===== config.mk =====
export PLATFORM = asap7
export DESIGN_NAME = muldiv_sequencer
export DESIGN_NICKNAME = d
export VERILOG_FILES = /design/src/rtl/muldiv_sequencer.sv
export SDC_FILE = /design/constraint.sdc
export NUM_CORES = 1
export LEC_CHECK = 0
export BUFFER_PORTS_ARGS = -buffer_cell BUFx4_ASAP7_75t_R
export CELL_PAD_IN_SITES_DETAIL_PLACEMENT = 1
export CELL_PAD_IN_SITES_GLOBAL_PLACEMENT = 1
export CORE_MARGIN = 0.75
export CORE_UTILIZATION = 40
export CORNER = TC
export CTS_BUF_LIST = BUFx2_ASAP7_75t_R BUFx4_ASAP7_75t_R BUFx8_ASAP7_75t_R
export DETAILED_ROUTE_END_ITERATION = 8
export PLACE_DENSITY_LB_ADDON = 0.3
export SLEW_MARGIN = 20
export SYNTH_ARGS = -nofsm -noshare
export SYNTH_HDL_FRONTEND = slang
export SYNTH_SLANG_ARGS = --single-unit

===== constraint.sdc =====
# times in ps, capacitances in fF
create_clock -name clk -period 650 [get_ports clk]
set_clock_uncertainty 15 [all_clocks]
set_input_delay 130 -clock clk [delete_from_list [all_inputs] [get_ports clk]]
set_output_delay 130 -clock clk [all_outputs]
set_load 0.5 [all_outputs]

===== src/rtl/muldiv_sequencer.sv =====
// Multi-cycle MULT/MULTU/DIV/DIVU engine owning the HI/LO write path; one bit per cycle.
// Optional MULDIV_EARLY_OUT_EN: multiplies stop once the remaining multiplier bits are zero.
module muldiv_sequencer #(
  parameter int WIDTH = 32
) (
  input  logic             clk,
  input  logic             reset,
  input  logic             start,
  input  logic [1:0]       op,
  input  logic [WIDTH-1:0] rs_val,
  input  logic [WIDTH-1:0] rt_val,
  input  logic             flush,
  output logic             busy,
  output logic             stall,
  output logic             done,
  output logic             hilo_write,
  output logic [WIDTH-1:0] hi_out,
  output logic [WIDTH-1:0] lo_out
);

  localparam int CW = $clog2(WIDTH + 1);

  typedef enum logic [2:0] {IDLE, PREP, RUN, FIX, DONE} state_t;

  state_t             state;
  logic [1:0]         op_r;
  logic [WIDTH-1:0]   rs_r, rt_r;
  logic [2*WIDTH-1:0] acc, opnd_a;
  logic [WIDTH-1:0]   opnd_b;
  logic [CW-1:0]      count;
  logic               neg_q, neg_r, div0;

  logic               is_div, signed_op, ge, last_iter;
  logic [WIDTH-1:0]   rs_abs, rt_abs, diff;
  logic [WIDTH:0]     partial;
  logic [2*WIDTH-1:0] mul_sum;

  assign is_div    = op_r[1];
  assign signed_op = ~op_r[0];
  assign rs_abs    = (signed_op && rs_r[WIDTH-1]) ? -rs_r : rs_r;
  assign rt_abs    = (signed_op && rt_r[WIDTH-1]) ? -rt_r : rt_r;

  // Restoring step: partial remainder with the next dividend bit shifted in
  assign partial = acc[2*WIDTH-1:WIDTH-1];
  assign ge      = partial >= {1'b0, opnd_a[WIDTH-1:0]};
  assign diff    = partial[WIDTH-1:0] - opnd_a[WIDTH-1:0];
  assign mul_sum = acc + opnd_a;

  always_comb begin
    last_iter = (count == CW'(1));
`ifdef MULDIV_EARLY_OUT_EN
    if (!is_div && (opnd_b[WIDTH-1:1] == '0))
      last_iter = 1'b1;
`endif
  end

  assign stall      = start | busy;
  assign hilo_write = done;

  always_ff @(posedge clk) begin
    if (reset) begin
      state  <= IDLE;
      busy   <= 1'b0;
      done   <= 1'b0;
      hi_out <= '0;
      lo_out <= '0;
      count  <= '0;
      op_r   <= '0;
      rs_r   <= '0;
      rt_r   <= '0;
      acc    <= '0;
      opnd_a <= '0;
      opnd_b <= '0;
      neg_q  <= 1'b0;
      neg_r  <= 1'b0;
      div0   <= 1'b0;
    end else if (flush && state != IDLE) begin
      state <= IDLE;
      busy  <= 1'b0;
      done  <= 1'b0;
    end else begin
      case (state)
        IDLE: begin
          done <= 1'b0;
          if (start) begin
            op_r  <= op;
            rs_r  <= rs_val;
            rt_r  <= rt_val;
            busy  <= 1'b1;
            state <= PREP;
          end
        end
        PREP: begin
          neg_q <= signed_op & (rs_r[WIDTH-1] ^ rt_r[WIDTH-1]);
          neg_r <= signed_op & rs_r[WIDTH-1];
          div0  <= is_div && (rt_r == '0);
          count <= CW'(WIDTH);
          if (is_div) begin
            acc    <= {{WIDTH{1'b0}}, rs_abs};
            opnd_a <= {{WIDTH{1'b0}}, rt_abs};
          end else begin
            acc    <= '0;
            opnd_a <= {{WIDTH{1'b0}}, rs_abs};
          end
          opnd_b <= rt_abs;
          state  <= RUN;
        end
        RUN: begin
          count <= count - CW'(1);
          if (is_div) begin
            if (ge) acc <= {diff, acc[WIDTH-2:0], 1'b1};
            else    acc <= {partial[WIDTH-1:0], acc[WIDTH-2:0], 1'b0};
          end else begin
            if (opnd_b[0]) acc <= mul_sum;
            opnd_a <= opnd_a << 1;
            opnd_b <= opnd_b >> 1;
          end
          if (last_iter) state <= FIX;
        end
        FIX: begin
          // Divide-by-zero returns the raw dividend in HI whatever the signedness
          if (div0) begin
            hi_out <= rs_r;
            lo_out <= '1;
          end else if (is_div) begin
            hi_out <= neg_r ? -acc[2*WIDTH-1:WIDTH] : acc[2*WIDTH-1:WIDTH];
            lo_out <= neg_q ? -acc[WIDTH-1:0] : acc[WIDTH-1:0];
          end else begin
            {hi_out, lo_out} <= neg_q ? -acc : acc;
          end
          done  <= 1'b1;
          state <= DONE;
        end
        DONE: begin
          done  <= 1'b0;
          busy  <= 1'b0;
          state <= IDLE;
        end
        default: state <= IDLE;
      endcase
    end
  end

endmodule

### After elaboration in Yosys (flattened, before gate mapping)

Cells that the tools add are included.

| word-level totals | value |
|---|---|
| register bits | 304 |
| input port bits | 70 |
| output and inout bits | 68 |
| logic and storage cells | 85 |

| operators by class | value |
|---|---|
| $add $sub $neg | 8 |
| $lt $le $gt $ge | 1 |
| eq/ne operators | 9 |
| mux-type cells | 26 |
| bitwise logic cells | 6 |
| reduce and logical (&&, ||, !) cells | 20 |

Operator list:

| operator | number |
|---|---|
| $mux 32 | 11 |
| $mux 64 | 5 |
| $pmux 64 s2 | 2 |
| $neg 32->32 | 4 |
| $add 64x64->64 | 1 |
| $neg 64->64 | 1 |
| $pmux 32 s2 | 1 |
| $ge 33x32->1 | 1 |
| $logic_not 32->1 | 1 |
| $sub 32x32->32 | 1 |
| $pmux 3 s4 | 1 |
| $pmux 6 s2 | 1 |
| $reduce_and 2->1 | 5 |
| $reduce_and 3->1 | 3 |
| $eq 3x2->1 const B | 2 |
| $eq 6x1->1 const B | 1 |
| $mux 3 | 2 |
| $ne 2x2->1 const B | 3 |
| $reduce_bool 2->1 | 3 |
| $sub 6x1->6 const B | 1 |
| $logic_and 1x1->1 | 4 |
| $pmux 1 s2 | 2 |
| $reduce_or 2->1 | 2 |
| $eq 3x1->1 const B | 1 |
| other kinds (9) | 11 |

### Logic depth before layout (Yosys ltp)

Gate-level depths: netlist of the first run.

| logic depth | value |
|---|---|
| depth in word-level cells | 5 |
| gate-level depth with buffers | 14 |
| mapped depth without buffers | 13 |

### Worst setup path before layout of the first run

No wires, ideal clock.

| timing path | value |
|---|---|
| kind | flip-flop to flip-flop |
| from | reg opnd_a[1] |
| to | reg acc[26] |
| library setup time | 20.1 ps |
| arrival | 462.3 ps |
| data required time | 614.9 ps |
| path slack | 152.6 ps |
| stages on the path, launching flop included | 14 |
| buffers on the path | 0 |
| path through | DFFHQNx1 > INVx1 > FAx1 > MAJx2 > MAJx2 > OA211x2 > OA21x2 > OA211x2 > OA21x2 > OA21x2 > XNOR2x2 > AO21x1 > AO221x1 > OA211x2 |

| on the way | value |
|---|---|
| word-level cells in the longest chain between the ends | 4 |

RTL lines:

| element | RTL line | text |
|---|---|---|
| start, declared | 28 | `logic [2*WIDTH-1:0] acc, opnd_a;` |
| start signal, assigned | 100 | `opnd_a <= {{WIDTH{1'b0}}, rt_abs};` |
| start signal, assigned | 103 | `opnd_a <= {{WIDTH{1'b0}}, rs_abs};` |
| start signal, assigned | 115 | `opnd_a <= opnd_a << 1;` |
| $add 64x64->64 | 47 | `assign mul_sum = acc + opnd_a;` |
| $mux 64 | 114 | `if (opnd_b[0]) acc <= mul_sum;` |
| $mux 64 | 110 | `if (is_div) begin` |
| $pmux 64 s2 | 82 | `case (state)` |
| end signal, assigned | 111 | `if (ge) acc <= {diff, acc[WIDTH-2:0], 1'b1};` |
| end signal, assigned | 112 | `else acc <= {partial[WIDTH-1:0], acc[WIDTH-2:0], 1'b0};` |
| end signal, assigned | 114 |  |
| end, declared | 28 |  |

Every way passes these cells. The select of a mux whose other input is x is not followed.
A chain may end at the register's enable or synchronous reset.

### Worst setup path in the final report of the first run

| timing path | value |
|---|---|
| from | reg acc[0] |
| to | reg hi_out[25] |

| on the way | value |
|---|---|
| word-level cells in the longest chain between the ends | 4 |

RTL lines:

| element | RTL line | text |
|---|---|---|
| start signal, assigned | 99 | `acc <= {{WIDTH{1'b0}}, rs_abs};` |
| start signal, assigned | 111 |  |
| start signal, assigned | 112 |  |
| $neg 64->64 | 129 | `{hi_out, lo_out} <= neg_q ? -acc : acc;` |
| $mux 64 | 129 |  |
| $mux 32 | 125 | `end else if (is_div) begin` |
| $mux 32 | 122 | `if (div0) begin` |
| end signal, assigned | 123 | `hi_out <= rs_r;` |
| end signal, assigned | 126 | `hi_out <= neg_r ? -acc[2*WIDTH-1:WIDTH] : acc[2*WIDTH-1:WIDTH];` |
| end signal, assigned | 129 |  |
| end, declared | 17 | `output logic [WIDTH-1:0] hi_out,` |

Every way passes these cells.

==> out/metrics.csv, run 1 <==
metric,value,unit
drive_gt1_share,44.8,%
p_int,1.26,mW
leakage,409,nW
core,952,sq um
wl,11800,um
postSynthCellCount,3155,
syn_nets,3227,
synth_seq_cells,304,
grt_pass1_vias,27400,
pin_count,138,
yosys_warnings,1,
via_per_inst,8.99,
critical_path_buf_inv_count,0,
p_per_area,4820,nW/um^2
ys.flop_type,DFFHQNx1,
syn_area,383,sq um
dr_wl_m3,5550,um
ys_top_cells_by_area,"DFFHQNx1 (23%), XNOR2x2 (8.7%), OA211x2 (6.6%)",
peakVddDrop,0.00186,V
maxCapViolCount,0,
area_growth,4.65,%
startpoint_type,register,
syn_avg_cell_area,0.122,sq um
gr-total-overflow,0,
status,"complete, no violations",
post-dp-hpwl,9020,um
worstMarginPinSlew,256,ps
synth_area_leader_cell,DFFHQNx1,
slew_headroom,20.0,%
clock_power_share,26.2,%
slowest_stage,DFFHQNx1,
holdWs,42.9,ps
tritoncts,done,
post_cts_resized,0,
routedWlPerCell,3.46,um
grt_pass1_wl,17000,um
path_common_cell,AND5x1,
clkSinkCount,304,
cts-htree-levels,2,
setup_violations,0,
synthArstFlopShare,0,%
rsz0062_at_grt,false,
drt_first_pass_iters,5,
dr_total_vias,30700,
min_period,551,ps
io_buffers,137,
routabilityCongestion,0.664,
dieArea,1050,sq um
drtAntennaViolNets,0,
dr.first_iter.drc_count,822,
start_util,40.3,%
path_clk_slew,15,ps
combinationalPowerShare,37.7,%
fillers,5879,
regArea,88.7,sq um
fin_setup_tns,0,ps
p_switching,670,uW
required,717,ps
fp-row-count,114,
hp-class,register to register,
post-cts-setup-buffers,0,
fin_crit_sh,84.7,%
layout_commonest_cell,DFFHQNx1,
crit_fanout,10,
critPathMaxStageDelay,93,ps
cp.arrival,618,ps
grt_usage,13.1,%
clk_latency,92,ps
fmax,1820,MHz
antennaDiodeCount,0,
cts_hold_buf,0,
cts_buffer_depth,3,
wl_m4,1260,um
m2_length,4760,um
die-height,32.5,um
drc,0,
fp.dieW,32.5,um
synth_cell_types,44,
numCtsBuffers,40,
yosysSeqAreaShare,23.1,%
cp-end-kind,register,
path_class,register to register,
layout_common_cells,"DFFHQNx1 (302), AO21x1 (260), INVx1 (239)",
switching_share,34.6,%
grt_max_degree,161,
nets,3177,
power_frac_seq,36.1,%
timing.final.hold_violations,0,
multi_input_area,263,sq um
cts-root-buf,BUFx8,
slew_viol_final,0,
cp_cell_sequence,"AND5x1, AND5x1, AND5x1, AND2x2, AND3x1, AO21x1, AO32x1, XNOR2x2, AO21x1, OA211x2",
crit_family,simple AND/OR/NAND/NOR gates,
synth_top_area_share,23.1,%
-- layout make-up --
cell class              count  area share [%]
clock buffers              61            2.38
clock inverters             9           0.298
inverters                 241            2.64
multi-input cells        2321            65.5
flip-flops and latches    304            22.1
well taps                 286            2.08
repair buffers            197            5.01
-- state kept, by name, indices dropped and copies added, names as in the netlist --
register and cells:
acc 64, opnd_a 64, hi_out 32, lo_out 32
opnd_b 32, rs_r 32, rt_r 32, count 6
state 3, op_r 2, busy 1, div0 1
done 1, neg_q 1, neg_r 1
-- Yosys cell counts, drive strengths merged (85+ instances only) --
master  count
AO21      261
XOR2      114
MAJ        85
BUF       289
OA211     218
NOR2       88
AO221      85
DFFHQN    304
AND3      116
OR2       119
INV       241
AND2      185
XNOR2     209
OA21      165
NAND2     210
-- layer usage --
metal / up-vias / GRT usage, %
M1: 11000 / -
M3: 1987 / 26.0
M2: 17500 / 32.4
M4: 220 / 3.48
M6: 2 / 0
M5: 6 / 1.88
M7: - / 0
-- final timing paths --
kind | startpoint | end | slack (ps) | depth (start not counted)
setup / recovery | acc[0]$_SDFFE_PP0P_ | hi_out[25]$_SDFFE_PP0P_ | 99 | 10
hold / removal | opnd_b[10]$_SDFFE_PP0P_ | opnd_b[10]$_SDFFE_PP0P_ | 43 | 1
setup reg to reg | acc[0]$_SDFFE_PP0P_ | hi_out[25]$_SDFFE_PP0P_ | 99 | 10
hold reg to reg | opnd_b[10]$_SDFFE_PP0P_ | opnd_b[10]$_SDFFE_PP0P_ | 43 | 1
-- through the flow --
| stage | util [%] | total power [mW] | setup slack [ps] | instance area, sq um | cells |
|---|---|---|---|---|---|
| 6_report | 42.1 | 1.94 | 99.4 | 401 | 3419 |
| 5_1_grt | 42.1 | 1.99 | 87.9 | 401 | 3419 |
| 4_1_cts | 42.1 | 1.93 | 105 | 401 | 3417 |
| 3_5_place_dp | 40.9 | 1.43 | 109 | 390 | 3347 |
| 3_3_place_gp | 40.9 | 1.43 | 116 | 390 | 3347 |
| 2_1_floorplan | - | 1.32 | 153 | 383 | 3155 |
-- cell families (layout without fill, tap and decap cells) --
family | count (synthesis) | in the layout | share of synthesized area, %
flip-flops | 304 | 304 | 23.1
AND/OR/NAND/NOR | 917 | 917 | 21.8
XOR/XNOR | 323 | 323 | 13.5
adder cells (fa/ha/maj) | 87 | 87 | 3.02
buffers and inverters | 530 | 508 | 8.34
AO/OA/AOI/OAI | 994 | 994 | 30.2
-- power by group through the flow --
| stage | Combinational (mW) | Clock, mW | Sequential (mW) |
|---|---|---|---|
| floorplan | 0.655 | 0 | 0.667 |
| global placement | 0.713 | 0 | 0.713 |
| detailed placement | 0.718 | 0 | 0.715 |
| CTS | 0.721 | 0.512 | 0.697 |
| global route | 0.753 | 0.533 | 0.701 |
| finish | 0.730 | 0.507 | 0.698 |
(Power assumes the default switching activity.)
==> inputs of run 2 (changes only) <==
ABC_AREA = 1   (was default)
clock period = 520 ps   (was 650 ps; I/O delays follow)
==> out/metrics.csv, run 2 <==
metric,value,unit
status,"complete, no violations",
dp_slack,67.7,ps
path_common_cell,NAND2x1,
hp-class,primary input to register,
dr.first_iter.drc_count,617,
p_switching,2.17,mW
timing.final.hold_violations,0,
top_regs,"acc: 64 flops, opnd_a: 64 flops",
clkSinkCount,304,
layout_commonest_cell,INVx1,
slew_viol_final,0,
fp-row-count,124,
drive_gt1_share,26.1,%
crit_family,simple AND/OR/NAND/NOR gates,
dr_total_vias,36000,
grt_pass1_wl,20600,um
clock_power_share,14.4,%
drtAntennaViolNets,0,
crit_fanout,44,
placed_area,468,sq um
antennaDiodeCount,0,
cp-end-kind,register,
fillers,7637,
syn_avg_cell_area,0.111,sq um
syn_nets,4152,
synth_xor_xnor_area_share,9.70,%
cts_hold_buf,0,
via_per_inst,8.08,
critPathMaxStageDelay,100,ps
area_growth,5.62,%
pin_count,138,
drc,0,
synth_fa_ha_area_share,0.176,%
required,578,ps
grt_pass1_vias,32200,
fmax,2100,MHz
yosysSeqAreaShare,19.5,%
layout_common_cells,"INVx1 (544), NAND2x1 (501), AOI21x1 (444)",
cp.arrival,535,ps
fin_crit_sh,91.7,%
path_clk_slew,16,ps
p_int,2.43,mW
maxCapViolCount,0,
holdWs,31.2,ps
cp_cell_sequence,"XOR2x2, NOR2x2, NAND2x2, NOR2x1, NAND2x1, OAI21x1, AOI21x1, NAND2x2, BUFx10, NAND2x1, NOR2x1, OAI21x1, NAND2x1, AOI21x1",
synthSimpleGateAreaFrac,26.2,%
yosys-top-cells-count,"INVx1 (551), NAND2x1 (501), AOI21x1 (444)",
core,1130,sq um
fp.dieW,35.2,um
synth_cell_types,42,
drt_first_pass_iters,4,
slowest_stage,DFFHQNx1,
cts_buffer_depth,3,
die-height,35.2,um
gr-total-overflow,0,
leakage,464,nW
postSynthCellCount,4080,
stdcell_count,4458,
syn_area,455,sq um
grt_max_degree,109,
synth_seq_cells,304,
synth_top_area_share,19.5,%
post-cts-setup-buffers,0,
wl,14600,um
start_util,40.3,%
routabilityCongestion,0.640,
setup_violations,0,
fin_util,42.6,%
clk_latency,97,ps
synth_compound_area_share,34.5,%
startpoint_type,register,
combinationalPowerShare,60.4,%
synth_comb_area_leader,compound AO/OA/AOI/OAI gates,
yosys.cell_count.top_type,INVx1,
post_cts_resized,0,
numCtsBuffers,42,
switching_share,47.2,%
power_frac_seq,25.2,%
yosys_warnings,1,
path_class,register to register,
ys.flop_type,DFFHQNx1,
setup_ws,43.3,ps
cts-htree-levels,2,
tritoncts,done,
dieArea,1240,sq um
io_buffers,137,
min_period,477,ps
synth_area_leader_cell,DFFHQNx1,
dp.cells,4379,
fin_area,480,sq um
nets,4186,
post-dp-hpwl,12200,um
grt_usage,13.9,%
cts-root-buf,BUFx8,
synthArstFlopShare,0,%
fin_setup_tns,0,ps
worstMarginPinSlew,249,ps
ys_top_cells_by_area,"DFFHQNx1 (19%), AOI21x1 (11%), NAND2x1 (9.6%)",
critical_path_buf_inv_count,1,
p_per_area,9590,nW/um^2
rsz0062_at_grt,false,
slew_headroom,22.1,%
peakVddDrop,0.00366,V
design_power_total,4.61,mW
routedWlPerCell,3.28,um
==> run 2: cell count changes in the layout (fill, tap and decap cells not counted), moves of 102 or more <==
cell	change
AOI21x1	+405
INVx1	+305
OAI21x1	+305
NAND2x1	+291
NOR2x1	+283
OA211x2	-133
XNOR2x2	-126
OR2x2	-102
==> run 2: final cells by class <==
cell class / instances / area [sq um] / share of cell area (%)
multi-input combinational: 2964 / 321 / 66.9
clock inverter: 16 / 1.91 / 0.398
timing repair buffer: 241 / 24.8 / 5.17
inverter: 561 / 24.9 / 5.19
tap: 311 / 9.07 / 1.89
clock buffer: 61 / 9.75 / 2.03
sequential: 304 / 88.7 / 18.5
==> run 2: cells by family (layout without fill, tap and decap cells) <==
group / after synthesis / count (layout)
compound gates: 1390 / 1390
xor+xnor: 275 / 275
fa+ha+maj: 5 / 5
buf+inv: 812 / 879
flops: 304 / 304
simple gates: 1294 / 1294
==> run 2: worst reg2reg max path: stages (launching register included) <==
cell and delay (ps):
DFFHQNx1 100, XOR2x2 68, NOR2x2 23, NAND2x2 21, NOR2x1 22, NAND2x1 20, OAI21x1 13, AOI21x1 19
NAND2x2 16, BUFx10 37, NAND2x1 43, NOR2x1 15, OAI21x1 14, NAND2x1 12, AOI21x1 15
==> run 2: routing by layer <==
metal / share of wire [%] / routed length (um) / vias to the layer above / GRT usage [%]
M7: 0 / 0 / - / 0
M6: 0 / 0 / 0 / 0
M5: 2.7 / 398 / 0 / 2.60
M4: 9.0 / 1310 / 242 / 3.26
M3: 49 / 7180 / 1888 / 28.9
M2: 39 / 5720 / 20500 / 32.6
M1: - / - / 13400 / -
==> run 2: final timing paths <==
check | endpoint | from | slack (ps) | cells past startpoint
max | acc[60]$_SDFFE_PP0P_ | opnd_a[15]$_SDFFE_PP0P_ | 43 | 14
min | rs_r[21]$_SDFFE_PP0P_ | rs_val[21] | 31 | 2
min reg2reg | lo_out[11]$_SDFFE_PP0P_ | lo_out[11]$_SDFFE_PP0P_ | 43 | 1
max reg2reg | acc[60]$_SDFFE_PP0P_ | opnd_a[15]$_SDFFE_PP0P_ | 43 | 14
==> run 2: power groups by stage <==
| stage | sequential, mW | clock, mW | combinational, mW |
|---|---|---|---|
| global placement | 1.18 | 0 | 2.74 |
| floorplan | 1.02 | 0 | 2.48 |
| global route | 1.17 | 0.697 | 2.87 |
| finish | 1.16 | 0.662 | 2.78 |
| detailed placement | 1.18 | 0 | 2.74 |
| CTS | 1.16 | 0.666 | 2.75 |
